`src/rtl/issue_stage_pkg.sv`:
```
// Shared core definitions for decode, issue and execute.
// Latency: n/a (constants, types and helpers only).
// Backpressure: n/a.
package issue_stage_pkg;

  // Width of the opaque operation code carried from decode to execute.
  localparam int CORE_OP_W = 6;

  // Issue register occupancy encoding.
  localparam logic [0:0] ST_EMPTY = 1'b0;
  localparam logic [0:0] ST_FULL  = 1'b1;

  localparam int              STALL_W   = 16;
  localparam logic [STALL_W-1:0] STALL_MAX = '1;

  typedef logic [4:0] reg_idx_t;

  // x0 is hardwired, so it is never a real producer or consumer.
  function automatic logic reg_live(input logic vld, input reg_idx_t idx);
    return vld && (idx != 5'd0);
  endfunction

endpackage

```
`src/rtl/issue_stage_if.sv`:
```
// Decode-to-issue and issue-to-execute handshake plus payload bundle.
// Latency: n/a (wiring only).
// Backpressure: valid/ready on both sides; master drives decode side, slave is the issue stage.
interface issue_stage_if
  import issue_stage_pkg::*;
#(
  parameter int OP_W = CORE_OP_W
);
  // decode side
  logic            id_valid_i;
  logic            id_ready_o;
  logic [OP_W-1:0] id_op_i;
  logic [31:0]     id_pc_i;
  logic [31:0]     id_imm_i;
  reg_idx_t        id_rs1_i;
  reg_idx_t        id_rs2_i;
  reg_idx_t        id_rd_i;
  logic            id_rs1v_i;
  logic            id_rs2v_i;
  logic            id_rdv_i;
  // execute side
  logic            ex_valid_o;
  logic            ex_ready_i;
  logic [OP_W-1:0] ex_op_o;
  logic [31:0]     ex_pc_o;
  logic [31:0]     ex_imm_o;
  logic [31:0]     ex_opr0_o;
  logic [31:0]     ex_opr1_o;
  reg_idx_t        ex_rd_o;
  logic            ex_rdv_o;

  modport master (
    output id_valid_i, id_op_i, id_pc_i, id_imm_i,
           id_rs1_i, id_rs2_i, id_rd_i, id_rs1v_i, id_rs2v_i, id_rdv_i,
           ex_ready_i,
    input  id_ready_o, ex_valid_o, ex_op_o, ex_pc_o, ex_imm_o,
           ex_opr0_o, ex_opr1_o, ex_rd_o, ex_rdv_o
  );

  modport slave (
    input  id_valid_i, id_op_i, id_pc_i, id_imm_i,
           id_rs1_i, id_rs2_i, id_rd_i, id_rs1v_i, id_rs2v_i, id_rdv_i,
           ex_ready_i,
    output id_ready_o, ex_valid_o, ex_op_o, ex_pc_o, ex_imm_o,
           ex_opr0_o, ex_opr1_o, ex_rd_o, ex_rdv_o
  );

endinterface

```
`src/rtl/issue_stage.sv`:
```
// Single-entry issue register between decode and execute with RAW/WAW interlocks and reservation requests.
// Latency: 1 cycle from decode acceptance to ex_valid_o.
// Backpressure: holds while execute is not ready or a writeback to the held rd is in flight; refuses decode on hazards or flush.
module issue_stage
  import issue_stage_pkg::*;
#(
  parameter int OP_W = CORE_OP_W
) (
  input  logic                clk,
  input  logic                rst,
  input  logic                flush_i,
  issue_stage_if.slave        bus,
  output reg_idx_t            r0_o,
  output reg_idx_t            r1_o,
  output logic                r0v_o,
  output logic                r1v_o,
  input  logic [31:0]         r_opr0_i,
  input  logic [31:0]         r_opr1_i,
  input  logic                reserved_flg_i,
  output reg_idx_t            rd_o,
  output logic                reserve_flg_o,
  input  logic                wb_i,
  input  reg_idx_t            wb_r_i,
  output logic [STALL_W-1:0]  stall_cnt_o
);

  logic [0:0]         r_state;
  logic [OP_W-1:0]    r_op;
  logic [31:0]        r_pc;
  logic [31:0]        r_imm;
  logic [31:0]        r_opr0;
  logic [31:0]        r_opr1;
  reg_idx_t           r_rd;
  logic               r_rdv;
  logic [STALL_W-1:0] r_stall_cnt;

  logic w_full;
  logic w_rd_live;
  logic w_local_haz;
  logic w_waw_block;
  logic w_handoff;
  logic w_id_ready;
  logic w_accept;
  logic w_stall;

  assign w_full    = (r_state == ST_FULL);
  assign w_rd_live = reg_live(r_rdv, r_rd);

  // Younger instruction reads the register the held one is about to write.
  assign w_local_haz = w_full && w_rd_live &&
                       ((bus.id_rs1v_i && bus.id_rs1_i == r_rd) ||
                        (bus.id_rs2v_i && bus.id_rs2_i == r_rd));

  // A writeback retiring the same rd this cycle would clear a reservation we are about to set.
  assign w_waw_block = wb_i && (wb_r_i == r_rd) && w_rd_live;
  assign w_handoff   = w_full && bus.ex_ready_i && !w_waw_block;

  assign w_id_ready = !flush_i && !reserved_flg_i && !w_local_haz &&
                      (!w_full || w_handoff);
  assign w_accept   = bus.id_valid_i && w_id_ready;
  assign w_stall    = bus.id_valid_i && !flush_i && (reserved_flg_i || w_local_haz);

  assign bus.id_ready_o = w_id_ready;
  assign bus.ex_valid_o = w_full;
  assign bus.ex_op_o    = r_op;
  assign bus.ex_pc_o    = r_pc;
  assign bus.ex_imm_o   = r_imm;
  assign bus.ex_opr0_o  = r_opr0;
  assign bus.ex_opr1_o  = r_opr1;
  assign bus.ex_rd_o    = r_rd;
  assign bus.ex_rdv_o   = r_rdv;

  assign r0_o  = bus.id_rs1_i;
  assign r1_o  = bus.id_rs2_i;
  assign r0v_o = bus.id_rs1v_i;
  assign r1v_o = bus.id_rs2v_i;

  // A flushed instruction never reserves its destination.
  assign rd_o          = r_rd;
  assign reserve_flg_o = w_handoff && w_rd_live && !flush_i;

  assign stall_cnt_o = r_stall_cnt;

  // Occupancy: flush wins, acceptance refills, handoff alone drains.
  always_ff @(posedge clk or negedge rst) begin
    if (!rst) begin
      r_state <= ST_EMPTY;
    end else if (flush_i) begin
      r_state <= ST_EMPTY;
    end else if (w_accept) begin
      r_state <= ST_FULL;
    end else if (w_handoff) begin
      r_state <= ST_EMPTY;
    end
  end

  // Issue bundle captured only on acceptance so it holds steady under backpressure.
  always_ff @(posedge clk or negedge rst) begin
    if (!rst) begin
      r_op   <= '0;
      r_pc   <= '0;
      r_imm  <= '0;
      r_opr0 <= '0;
      r_opr1 <= '0;
      r_rd   <= '0;
      r_rdv  <= 1'b0;
    end else if (w_accept) begin
      r_op   <= bus.id_op_i;
      r_pc   <= bus.id_pc_i;
      r_imm  <= bus.id_imm_i;
      r_opr0 <= r_opr0_i;
      r_opr1 <= r_opr1_i;
      r_rd   <= bus.id_rd_i;
      r_rdv  <= bus.id_rdv_i;
    end
  end

  // Saturating count of cycles a valid decode slot was held back by a hazard.
  always_ff @(posedge clk or negedge rst) begin
    if (!rst) begin
      r_stall_cnt <= '0;
    end else if (w_stall && r_stall_cnt != STALL_MAX) begin
      r_stall_cnt <= r_stall_cnt + 1'b1;
    end
  end

endmodule

```
`src/flat_wrapper.sv`:
```
// flat-port wrapper written by rule: the top's interface ports become plain ports
module issue_stage_flat import issue_stage_pkg::*;
#(
  parameter int OP_W = CORE_OP_W
)
  (clk, rst, flush_i, r0_o, r1_o, r0v_o, r1v_o, r_opr0_i, r_opr1_i, reserved_flg_i, rd_o, reserve_flg_o, wb_i, wb_r_i, stall_cnt_o, bus_id_valid_i, bus_id_op_i, bus_id_pc_i, bus_id_imm_i, bus_id_rs1_i, bus_id_rs2_i, bus_id_rd_i, bus_id_rs1v_i, bus_id_rs2v_i, bus_id_rdv_i, bus_ex_ready_i, bus_id_ready_o, bus_ex_valid_o, bus_ex_op_o, bus_ex_pc_o, bus_ex_imm_o, bus_ex_opr0_o, bus_ex_opr1_o, bus_ex_rd_o, bus_ex_rdv_o);
  issue_stage_if #(.OP_W(OP_W)) bus_i ();
  input  logic clk;
  input  logic rst;
  input  logic flush_i;
  output reg_idx_t r0_o;
  output reg_idx_t r1_o;
  output logic r0v_o;
  output logic r1v_o;
  input  logic [31:0] r_opr0_i;
  input  logic [31:0] r_opr1_i;
  input  logic reserved_flg_i;
  output reg_idx_t rd_o;
  output logic reserve_flg_o;
  input  logic wb_i;
  input  reg_idx_t wb_r_i;
  output logic [STALL_W-1:0] stall_cnt_o;
  input wire logic [$bits(bus_i.id_valid_i)-1:0] bus_id_valid_i;
  input wire logic [$bits(bus_i.id_op_i)-1:0] bus_id_op_i;
  input wire logic [$bits(bus_i.id_pc_i)-1:0] bus_id_pc_i;
  input wire logic [$bits(bus_i.id_imm_i)-1:0] bus_id_imm_i;
  input wire logic [$bits(bus_i.id_rs1_i)-1:0] bus_id_rs1_i;
  input wire logic [$bits(bus_i.id_rs2_i)-1:0] bus_id_rs2_i;
  input wire logic [$bits(bus_i.id_rd_i)-1:0] bus_id_rd_i;
  input wire logic [$bits(bus_i.id_rs1v_i)-1:0] bus_id_rs1v_i;
  input wire logic [$bits(bus_i.id_rs2v_i)-1:0] bus_id_rs2v_i;
  input wire logic [$bits(bus_i.id_rdv_i)-1:0] bus_id_rdv_i;
  input wire logic [$bits(bus_i.ex_ready_i)-1:0] bus_ex_ready_i;
  output wire logic [$bits(bus_i.id_ready_o)-1:0] bus_id_ready_o;
  output wire logic [$bits(bus_i.ex_valid_o)-1:0] bus_ex_valid_o;
  output wire logic [$bits(bus_i.ex_op_o)-1:0] bus_ex_op_o;
  output wire logic [$bits(bus_i.ex_pc_o)-1:0] bus_ex_pc_o;
  output wire logic [$bits(bus_i.ex_imm_o)-1:0] bus_ex_imm_o;
  output wire logic [$bits(bus_i.ex_opr0_o)-1:0] bus_ex_opr0_o;
  output wire logic [$bits(bus_i.ex_opr1_o)-1:0] bus_ex_opr1_o;
  output wire logic [$bits(bus_i.ex_rd_o)-1:0] bus_ex_rd_o;
  output wire logic [$bits(bus_i.ex_rdv_o)-1:0] bus_ex_rdv_o;
  assign bus_i.id_valid_i = bus_id_valid_i;
  assign bus_i.id_op_i = bus_id_op_i;
  assign bus_i.id_pc_i = bus_id_pc_i;
  assign bus_i.id_imm_i = bus_id_imm_i;
  assign bus_i.id_rs1_i = bus_id_rs1_i;
  assign bus_i.id_rs2_i = bus_id_rs2_i;
  assign bus_i.id_rd_i = bus_id_rd_i;
  assign bus_i.id_rs1v_i = bus_id_rs1v_i;
  assign bus_i.id_rs2v_i = bus_id_rs2v_i;
  assign bus_i.id_rdv_i = bus_id_rdv_i;
  assign bus_i.ex_ready_i = bus_ex_ready_i;
  assign bus_id_ready_o = bus_i.id_ready_o;
  assign bus_ex_valid_o = bus_i.ex_valid_o;
  assign bus_ex_op_o = bus_i.ex_op_o;
  assign bus_ex_pc_o = bus_i.ex_pc_o;
  assign bus_ex_imm_o = bus_i.ex_imm_o;
  assign bus_ex_opr0_o = bus_i.ex_opr0_o;
  assign bus_ex_opr1_o = bus_i.ex_opr1_o;
  assign bus_ex_rd_o = bus_i.ex_rd_o;
  assign bus_ex_rdv_o = bus_i.ex_rdv_o;
  issue_stage #(.OP_W(OP_W)) u_core (.clk(clk), .rst(rst), .flush_i(flush_i), .bus(bus_i), .r0_o(r0_o), .r1_o(r1_o), .r0v_o(r0v_o), .r1v_o(r1v_o), .r_opr0_i(r_opr0_i), .r_opr1_i(r_opr1_i), .reserved_flg_i(reserved_flg_i), .rd_o(rd_o), .reserve_flg_o(reserve_flg_o), .wb_i(wb_i), .wb_r_i(wb_r_i), .stall_cnt_o(stall_cnt_o));
endmodule
```
`config.mk`:
```
export PLATFORM = asap7
export DESIGN_NAME = issue_stage_flat
export DESIGN_NICKNAME = d
export VERILOG_FILES = /design/src/rtl/issue_stage_pkg.sv /design/src/rtl/issue_stage_if.sv /design/src/rtl/issue_stage.sv /design/src/flat_wrapper.sv
export SDC_FILE = /design/constraint.sdc
export NUM_CORES = 1
export LEC_CHECK = 0
export ABC_AREA = 1
export BUFFER_PORTS_ARGS = -buffer_cell BUFx2_ASAP7_75t_R
export CAP_MARGIN = 20
export CORE_MARGIN = 1.5
export CORE_UTILIZATION = 50
export CORNER = TC
export DETAILED_ROUTE_END_ITERATION = 10
export PLACE_DENSITY = 0.79
export SKIP_LAST_GASP = 1
export SLEW_MARGIN = 20
export SYNTH_ARGS = -nofsm -noshare
export SYNTH_HDL_FRONTEND = slang
export SYNTH_SLANG_ARGS = --single-unit
```
`constraint.sdc`:
```
# times in ps, capacitances in fF
create_clock -name clk -period 340 [get_ports clk]
set_input_delay 68 -clock clk [delete_from_list [all_inputs] [get_ports clk]]
set_output_delay 68 -clock clk [all_outputs]
set_load 1 [all_outputs]
```
==> flow_metrics.env, run 1 <==
export IMPL_critPathRequiredTime_ps=272
export IMPL_power_frac_clock_pct=26.2
export IMPL_critical_path_class="flip-flop to primary output"
export IMPL_ys_top_cells_by_count="NOR2x1, INVx1, DFFASRHQNx1"
export IMPL_dpl_hpwl_um=2510
export IMPL_multi_input_area_um2=60.5
export IMPL_startpoint_type="flip-flop"
export IMPL_finClkSkew_ps=6.62
export IMPL_finalSetupViolCount=142
export IMPL_numCtsBuffers=17
export IMPL_regArea_um2=59.5
export IMPL_die_x_um=19.2
export IMPL_switching_share_pct=36.2
export IMPL_first_iter_violations=106
export IMPL_h_tree_depth=4
export IMPL_rsz0062_at_grt="true"
export IMPL_synth_top_cells_by_area="DFFASRHQNx1, NOR2x1, AOI21x1"
export IMPL_clk_pin_slew_worst_paths_ps=19
export IMPL_vias=10500
export IMPL_drv_slew=0
export IMPL_dieArea_um2=370
export IMPL_drive_above_1_share_pct=41.6
export IMPL_fillCellCount=1158
export IMPL_cts_root_buf="BUFx4"
export IMPL_powerDensity_mw_per_mm2=9770
export IMPL_vias_per_cell=6.23
export IMPL_async_reset_ff_share_pct=100
export IMPL_layout_nets=1715
export IMPL_cts_tree="done"
export IMPL_fin_crit_sh_pct=117
export IMPL_synth_seq_cells=157
export IMPL_dieHeight_um=19.2
export IMPL_p_switching_uw=682
export IMPL_outcome="finished with violations"
export IMPL_fmax_mhz=2510
export IMPL_synth_distinct_cells=29
export IMPL_area_growth_pct=46.3
export IMPL_grt_usage_pct=10.6
export IMPL_dp_slack_ps=-0.479
export IMPL_tightestPinTransition_ps=179
export IMPL_yosys_warnings=1
export IMPL_grt_first_pass_wirelength_um=5010
export IMPL_netlist_instances=941
export IMPL_end_kind="primary output"
export IMPL_grt_overflow_total=0
export IMPL_p_leak_uw=0.149
export IMPL_maxSlewHeadroom_pct=44.0
export IMPL_core_area_um2=258
export IMPL_grt_pass1_vias=9504
export IMPL_clock_latency_ps=85
export IMPL_gp_congestion=0.574
export IMPL_finalHoldViolCount=0
export IMPL_cap_violations=0
export IMPL_p_comb_share_pct=38.2
export IMPL_synth_most_common_cell="NOR2x1"
export IMPL_final_min_clock_period_ps=399
export IMPL_synth_seq_area_share_pct=45.2
export IMPL_intPower_uw=1200
export IMPL_yosys_area_top_type_share_pct=45.2
export IMPL_drtAntennaViolNets=0
export IMPL_clock_path_buffers=2
export IMPL_grt_max_degree=87
export IMPL_wl_per_cell_um=2.12
export IMPL_antenna_cells=0
export IMPL_fin_ws_ps=-59.2
export IMPL_io_pins=340
export IMPL_port_buffers=339
export IMPL_routed_wl_um=3560
export IMPL_post_layout_total_power_uw=1880
export IMPL_drc=0
export IMPL_cts_sinks=157
export IMPL_synth_area_leader_cell="DFFASRHQNx1"
export IMPL_seqPwrFrac_pct=35.7
export IMPL_arrival_ps=331
export IMPL_violations="negative setup slack"
export IMPL_synth_area_per_cell_um2=0.140
export IMPL_drt_first_pass_iters=4
export IMPL_ir_worst_vdd_mv=4.75
export IMPL_min_path_type="input pin to flip-flop"
export IMPL_worst_path_max_fanout=5
export IMPL_syn_area_um2=132
export IMPL_synth_top_flop_cell="DFFASRHQNx1"
export IMPL_core_rowCount=59
export IMPL_start_util_pct=51.0
[worst max-delay path: stages, from the launching register on]
cell and delay (ps):
DFFASRHQNx1 78, BUFx3 30, XNOR2x2 31, NOR2x2 12
NAND3x1 21, NAND2x1 14, AOI21x1 16, AND3x1 26
BUFx3 19
[flip-flops by register name, indices dropped and copies added, names as in the netlist]
signal and count:
u_core.bus.ex_imm_o 32, u_core.bus.ex_opr1_o 32, u_core.bus.ex_opr0_o 32, u_core.bus.ex_valid_o 1, u_core.bus.ex_rd_o 5, u_core.bus.ex_pc_o 32, u_core.stall_cnt_o 16, u_core.bus.ex_rdv_o 1
u_core.bus.ex_op_o 6
[cells in the final DEF (no fill, tap or decap), types with 2 or more instances in the layout]
master and count:
BUFx4 2, BUFx12f 43, NOR3x1 3, NOR2x2 70
TIEHIx1 157, AND2x2 2, INVx2 3, XNOR2x2 11
DFFASRHQNx1 157, CKINVDCx6p67 2, INVx4 3, NAND2x1 13
NAND2x2 2, XOR2x2 22, BUFx16f 3, OAI21x1 31
BUFx3 22, BUFx6f 23, BUFx24 3, BUFx2 408
INVx5 5, NOR2x1 230, AOI21x1 144, BUFx10 17
INVx1 166, NAND3x1 7
[layout make-up]
class | count | area share [%]
tie | 157 | 3.56
inverter | 169 | 3.88
timing repair inverter | 1 | 0.0303
multi-input combinational | 544 | 31.4
tap | 118 | 1.79
timing repair buffer | 504 | 25.4
clock inverter | 14 | 1.22
clock buffer | 18 | 1.84
sequential | 157 | 30.9
[final timing paths]
check / startpoint / end / slack, ps / cells after the start
min in group asynchronous: rst / u_core.bus.ex_opr0_o[28] / 6 / 2
min reg2reg: u_core.bus.ex_imm_o[19] / u_core.bus.ex_imm_o[19] / 67 / 3
max in group asynchronous: rst / u_core.bus.ex_opr0_o[10] / 197 / 3
min: bus_id_imm_i[27] / u_core.bus.ex_imm_o[27] / 5 / 3
max reg2reg: u_core.bus.ex_rd_o[1] / u_core.bus.ex_opr1_o[5] / -34 / 14
max: u_core.bus.ex_rd_o[1] / bus_id_ready_o / -59 / 8
[power groups by stage]
stage	registers [uW]	clock network, uW	logic (uW)
2_1_floorplan	677	0	428
3_3_place_gp	684	0	631
3_5_place_dp	687	0	637
4_1_cts	672	497	669
5_1_grt	676	513	756
6_report	672	492	718
[repair_timing]
action | CTS | global route
hold buffers | 26 | 45
resized for setup | 46 | 131
gates cloned | 5 | 18
hold endpoints to repair | 28 | 45
endpoints found under the setup margin | 39 | 156
setup buffers | 14 | 17
pin swaps | 6 | 96
[metrics by stage]
step / TNS (ps) / instances / instance area [um2] / util (%) / hold slack [ps]
6_report: -2952 / 1682 / 193 / 74.6 / 4.73
5_1_grt: -4597 / 1682 / 193 / 74.6 / -0.328
4_1_cts: -1709 / 1603 / 177 / 68.6 / 0.00328
3_5_place_dp: -0.640 / 1526 / 164 / 63.7 / 69.5
3_3_place_gp: 0 / 1526 / 164 / 63.7 / 69.3
2_1_floorplan: 0 / 1097 / 138 / - / 46.8
[routing by layer]
layer	vias to the layer above	GRT usage, %	routed length, um
M1	3854	-	-
M2	5525	22.3	1090
M3	887	20.7	1720
M4	207	5.86	549
M5	0	3.73	206
M6	0	0	0
M7	-	0	0
[kinds of logic after synthesis]
logic type | count (synthesis) | share of synthesized area, %
simple gates | 334 | 23.3
buf+inv | 239 | 11.7
compound gates | 177 | 15.7
flops | 157 | 45.2
xor+xnor | 33 | 4.02
other cells | 1 | 0.0332
(Power assumes the default switching activity.)
==> run 2: changes to the inputs <==
--- a/config.mk
+++ b/config.mk
@@ -13,6 +13,7 @@
 export CORNER = TC
 export DETAILED_ROUTE_END_ITERATION = 10
 export PLACE_DENSITY = 0.79
+export REMOVE_ABC_BUFFERS = 1
 export SKIP_LAST_GASP = 1
 export SLEW_MARGIN = 20
 export SYNTH_ARGS = -nofsm -noshare
==> run 2 against run 1 <==
The flow still finishes with violations (negative setup slack); critical path type unchanged; die area unchanged; register-to-register slack improved by 23 ps; via count decreased by 0.39%; largest power group unchanged; critical path depth unchanged.
==> flow_metrics.env, run 2 (synthesis gave the netlist of run 1 again) <==
export IMPL_routed_wl_um=3410
export IMPL_dpl_hpwl_um=2520
export IMPL_violations="negative setup slack"
export IMPL_grt_pass1_vias=9434
export IMPL_final_cell_mix="BUFx2, NOR2x1, INVx1, DFFASRHQNx1, TIEHIx1"
export IMPL_finalHoldViolCount=0
export IMPL_arrival_ps=315
export IMPL_core_rowCount=59
export IMPL_dieArea_um2=370
export IMPL_die_x_um=19.2
export IMPL_drtAntennaViolNets=0
export IMPL_drive_above_1_share_pct=39.3
export IMPL_cts_tree="done"
export IMPL_ir_worst_vdd_mv=4.46
export IMPL_vias_per_cell=6.07
export IMPL_powerDensity_mw_per_mm2=10000
export IMPL_grt_usage_pct=10.5
export IMPL_dp_slack_ps=1.63
export IMPL_vias=10400
export IMPL_critical_path_startpoint="u_core.bus.ex_rd_o[2]"
export IMPL_fmax_mhz=2610
export IMPL_cts_root_buf="BUFx4"
export IMPL_numCtsBuffers=17
export IMPL_final_min_clock_period_ps=383
export IMPL_finClkSkew_ps=6.07
export IMPL_clock_path_buffers=2
export IMPL_first_iter_violations=210
export IMPL_core_area_um2=258
export IMPL_finalSetupViolCount=76
export IMPL_antenna_cells=0
export IMPL_grt_overflow_total=0
export IMPL_hold_start="r_opr1_i[19]"
export IMPL_rr_startpoint="u_core.bus.ex_rd_o[2]"
export IMPL_min_path_type="input pin to flip-flop"
export IMPL_post_layout_total_power_uw=1880
export IMPL_drt_first_pass_iters=3
export IMPL_end_kind="primary output"
export IMPL_wl_per_cell_um=1.98
export IMPL_h_tree_depth=4
export IMPL_clk_pin_slew_worst_paths_ps=18
export IMPL_start_util_pct=51.0
export IMPL_rsz0062_at_grt="true"
export IMPL_dieHeight_um=19.2
export IMPL_drc=0
export IMPL_setup_tns_ps=-373
export IMPL_cap_violations=0
export IMPL_critPathRequiredTime_ps=272
export IMPL_critical_path_class="flip-flop to primary output"
export IMPL_grt_first_pass_wirelength_um=5010
export IMPL_final_common_cell="BUFx2"
export IMPL_fin_util_pct=72.6
export IMPL_p_leak_uw=0.135
export IMPL_io_pins=340
export IMPL_drv_slew=0
export IMPL_whs_ps=4.34
export IMPL_outcome="finished with violations"
export IMPL_fin_ws_ps=-43.4
export IMPL_tightestPinTransition_ps=138
export IMPL_fin_crit_sh_pct=113
export IMPL_clock_latency_ps=85
export IMPL_startpoint_type="flip-flop"
export IMPL_gp_congestion=0.557
export IMPL_maxSlewHeadroom_pct=56.8
export IMPL_grt_max_degree=46
export IMPL_cts_sinks=157
export IMPL_area_growth_pct=42.3
export IMPL_regArea_um2=59.5
export IMPL_multi_input_area_um2=57.2
export IMPL_layout_nets=1751
export IMPL_port_buffers=339
export IMPL_worst_path_max_fanout=6
export IMPL_fillCellCount=1259
[run 2: cell types whose count changed in the layout (fill, tap and decap cells not counted), sizes merged]
| cell | before | now |
|---|---|---|
| BUF | 522 | 560 |
| CKINVDC | 4 | 3 |
| INV | 180 | 179 |
[run 2: worst max-delay path, stage by stage (launching register included)]
cell	delay, ps
DFFASRHQNx1	62
BUFx6f	25
XNOR2x2	32
NOR2x2	14
NAND3x1	21
NAND2x1	13
AOI21x1	16
AND3x1	27
BUFx3	19
[run 2: layout make-up]
class,count,area share [%]
tie cells,157,3.66
flip-flops and latches,157,31.8
well taps,118,1.84
repair buffers,541,25.2
multi-input cells,544,30.5
inverters,169,3.98
clock inverters,13,1.14
clock buffers,19,1.94
[run 2: per-layer routing]
metal	track usage, %	wire length (um)	vias up
M3	19.6	1560	850
M4	6.00	535	188
M7	0	0	-
M2	22.8	1130	5468
M6	0	0	0
M1	-	-	3926
M5	3.80	189	0
[run 2: power breakdown]
| group | switching [uW] | total [uW] | internal, uW | leakage [uW] |
|---|---|---|---|---|
| registers | 42.8 | 669 | 626 | 0.0289 |
| logic | 384 | 708 | 324 | 0.0986 |
| clock network | 253 | 501 | 247 | 0.00735 |
[run 2: timing repair]
| action | 4_1_cts | 5_1_grt |
|---|---|---|
| pin swaps | 12 | 115 |
| endpoints found under the hold margin | 78 | 39 |
| setup buffers | 10 | 20 |
| hold buffers | 75 | 39 |
| cloned | 0 | 13 |
| endpoints found under the setup margin | 20 | 149 |
| resized for setup | 5 | 88 |
[run 2: final timing paths]
| kind | end | slack [ps] | cells after the start |
|---|---|---|---|
| min | u_core.bus.ex_opr1_o[19] | 4 | 3 |
| max in group asynchronous | u_core.bus.ex_pc_o[21] | 203 | 3 |
| max reg2reg | u_core.bus.ex_op_o[2] | -11 | 15 |
| max | bus_id_ready_o | -43 | 8 |
| min reg2reg | u_core.bus.ex_opr1_o[28] | 67 | 3 |
| min in group asynchronous | u_core.stall_cnt_o[14] | 8 | 2 |
[run 2: per-stage QoR]
stage	instances	instance area, um2
floorplan	1027	131
global placement	1530	164
detailed placement	1530	164
CTS	1647	177
global route	1718	187
finish	1718	187
==> run 3: changes to the inputs <==
--- a/config.mk
+++ b/config.mk
@@ -5,14 +5,13 @@
 export SDC_FILE = /design/constraint.sdc
 export NUM_CORES = 1
 export LEC_CHECK = 0
-export ABC_AREA = 1
 export BUFFER_PORTS_ARGS = -buffer_cell BUFx2_ASAP7_75t_R
 export CAP_MARGIN = 20
 export CORE_MARGIN = 1.5
 export CORE_UTILIZATION = 50
 export CORNER = TC
 export DETAILED_ROUTE_END_ITERATION = 10
-export PLACE_DENSITY = 0.79
+export PLACE_DENSITY = 0.81
 export REMOVE_ABC_BUFFERS = 1
 export SKIP_LAST_GASP = 1
 export SLEW_MARGIN = 20
==> run 3 against run 2 <==
Synthesized cell count shrank 20%; the flow still finishes with violations (negative setup slack); total power down 7.6%; fmax is 7.4% lower; sequential power increased by 5.8%; largest power group is now registers; die area fell by 9.3%; critical path depth is 1 lower; hold slack lost 0.26 ps; critical path type unchanged; via count fell by 9.7%; flip-flop and latch count stayed put; clock skew up 0.089 ps; critical endpoint unchanged.
==> flow_metrics.env, run 3 <==
export IMPL_core_rowCount=56
export IMPL_layout_nets=1474
export IMPL_tightestPinTransition_ps=151
export IMPL_fin_ws_ps=-74.1
export IMPL_start_util_pct=50.7
export IMPL_gp_congestion=0.568
export IMPL_p_leak_uw=0.142
export IMPL_yosys_warnings=1
export IMPL_dieHeight_um=18.3
export IMPL_maxSlewHeadroom_pct=52.9
export IMPL_regArea_um2=59.5
export IMPL_finalSetupViolCount=144
export IMPL_clock_latency_ps=85
export IMPL_final_cell_mix="BUFx2, INVx1, DFFASRHQNx1, TIEHIx1, NAND2x1"
export IMPL_first_iter_violations=198
export IMPL_ys_top_cells_by_count="INVx1, DFFASRHQNx1, NAND2x1"
export IMPL_cts_root_buf="BUFx4"
export IMPL_synth_seq_area_share_pct=50.8
export IMPL_drc=0
export IMPL_drive_above_1_share_pct=39.3
export IMPL_io_pins=340
export IMPL_numCtsBuffers=17
export IMPL_fillCellCount=1047
export IMPL_vias_per_cell=6.57
export IMPL_async_reset_ff_share_pct=100
export IMPL_finClkSkew_ps=6.16
export IMPL_grt_first_pass_wirelength_um=4950
export IMPL_fin_crit_sh_pct=122
export IMPL_synth_distinct_cells=32
export IMPL_die_x_um=18.3
export IMPL_port_buffers=339
export IMPL_m4WireLength_um=532
export IMPL_cts_tree="done"
export IMPL_end_kind="primary output"
export IMPL_drt_first_pass_iters=4
export IMPL_synth_most_common_cell="INVx1"
export IMPL_synth_top_cells_by_area="DFFASRHQNx1, OAI22x1, NAND2x1"
export IMPL_core_area_um2=231
export IMPL_cts_sinks=157
export IMPL_cap_violations=0
export IMPL_multi_input_area_um2=43.4
export IMPL_critPathRequiredTime_ps=272
export IMPL_wl_m3_um=1510
export IMPL_clock_path_buffers=2
export IMPL_area_growth_pct=45.4
export IMPL_synth_seq_cells=157
export IMPL_grt_pass1_vias=8634
export IMPL_grt_usage_pct=11.5
export IMPL_wl_m2_um=1010
export IMPL_worst_path_max_fanout=4
export IMPL_whs_ps=4.09
export IMPL_startpoint_type="flip-flop"
export IMPL_grt_overflow_total=0
export IMPL_powerDensity_mw_per_mm2=10200
export IMPL_syn_area_um2=117
export IMPL_finalHoldViolCount=0
export IMPL_yosys_area_top_type_share_pct=50.8
export IMPL_final_min_clock_period_ps=414
export IMPL_synth_area_leader_cell="DFFASRHQNx1"
export IMPL_post_layout_total_power_uw=1740
export IMPL_outcome="finished with violations"
export IMPL_vias=9417
export IMPL_dpl_hpwl_um=2300
export IMPL_synth_area_per_cell_um2=0.155
export IMPL_critical_path_class="flip-flop to primary output"
export IMPL_wl_per_cell_um=2.30
export IMPL_antenna_cells=0
export IMPL_rsz0062_at_grt="true"
export IMPL_dieArea_um2=335
export IMPL_clk_pin_slew_worst_paths_ps=20
export IMPL_synth_top_flop_cell="DFFASRHQNx1"
export IMPL_grt_max_degree=84
export IMPL_drv_slew=0
export IMPL_routed_wl_um=3300
export IMPL_fmax_mhz=2410
export IMPL_arrival_ps=346
export IMPL_h_tree_depth=4
export IMPL_netlist_instances=755
export IMPL_ir_worst_vdd_mv=4.84
export IMPL_violations="negative setup slack"
export IMPL_final_common_cell="BUFx2"
export IMPL_drtAntennaViolNets=0
export IMPL_min_path_type="input pin to flip-flop"
-- run 3: report_power, final --
| group | internal (uW) | switching, uW | total (uW) |
|---|---|---|---|
| registers | 606 | 102 | 708 |
| logic | 288 | 250 | 538 |
| clock network | 249 | 240 | 489 |
| total | 1140 | 591 | 1740 |
-- run 3: repair_timing --
item                                    in CTS  in global routing
hold buffers                                 0                  3
endpoints found under the setup margin     138                151
gates resized for setup                    132                 19
setup buffers                               23                 21
gates cloned                                29                  3
hold endpoints to repair                     0                  3
pin swaps                                   28                 16
-- run 3: critical path: stages (launching register included) --
cell,delay (ps)
DFFASRHQNx1,74
BUFx3,30
XOR2x2,33
AND4x1,31
AOI22x1,15
OA21x2,27
OA211x2,31
BUFx3,20
-- run 3: worst paths after layout --
path / startpoint / to / cells past startpoint / slack [ps]
worst max-delay path: u_core.bus.ex_rd_o[2] / bus_id_ready_o / 7 / -74
worst min-delay path: r_opr0_i[26] / u_core.bus.ex_opr0_o[26] / 3 / 4
worst max register to register: u_core.bus.ex_rd_o[2] / u_core.bus.ex_imm_o[9] / 12 / -36
worst min register to register: u_core.bus.ex_imm_o[26] / u_core.bus.ex_imm_o[26] / 1 / 56
max in group asynchronous: rst / u_core.bus.ex_pc_o[25] / 2 / 222
min in group asynchronous: rst / u_core.bus.ex_pc_o[0] / 1 / 8
-- run 3: cell type report --
cell class,count,area share [%]
sequential,157,34.9
inverter,162,4.16
tie,157,4.03
clock inverter,12,1.22
clock buffer,19,2.20
multi-input combinational,367,25.4
timing repair buffer,448,26.1
tap,112,1.92
-- run 3: logic make-up (layout without fill, tap and decap cells) --
| kind of cell | after synthesis | count (layout) | share of synthesized area, % |
|---|---|---|---|
| compound gates | 161 | 163 | 19.6 |
| xor+xnor | 23 | 23 | 3.15 |
| buf+inv | 232 | 641 | 12.4 |
| flops | 157 | 157 | 50.8 |
| other cells | 1 | 157 | 0.0373 |
| simple gates | 181 | 181 | 14.1 |
-- run 3: per-stage QoR --
stage | utilization, % | instances | setup TNS, ps | area [um2] | setup slack (ps)
3_3_place_gp | 64.6 | 1328 | -1377 | 149 | -14.7
3_5_place_dp | 64.6 | 1328 | -1558 | 149 | -16.5
6_report | 73.7 | 1434 | -3981 | 170 | -74.1
2_1_floorplan | - | 841 | -120313 | 117 | -872
4_1_cts | 72.5 | 1411 | -4744 | 168 | -74.2
5_1_grt | 73.7 | 1434 | -5532 | 170 | -83.5
-- run 3: routing by layer --
metal,global-route usage [%],part of all wire (%),up-vias
M1,-,-,3350
M2,23.9,31,4970
M3,21.5,46,868
M4,6.50,16,225
M5,5.29,7.3,4
M6,0,0,0
M7,0,0,-
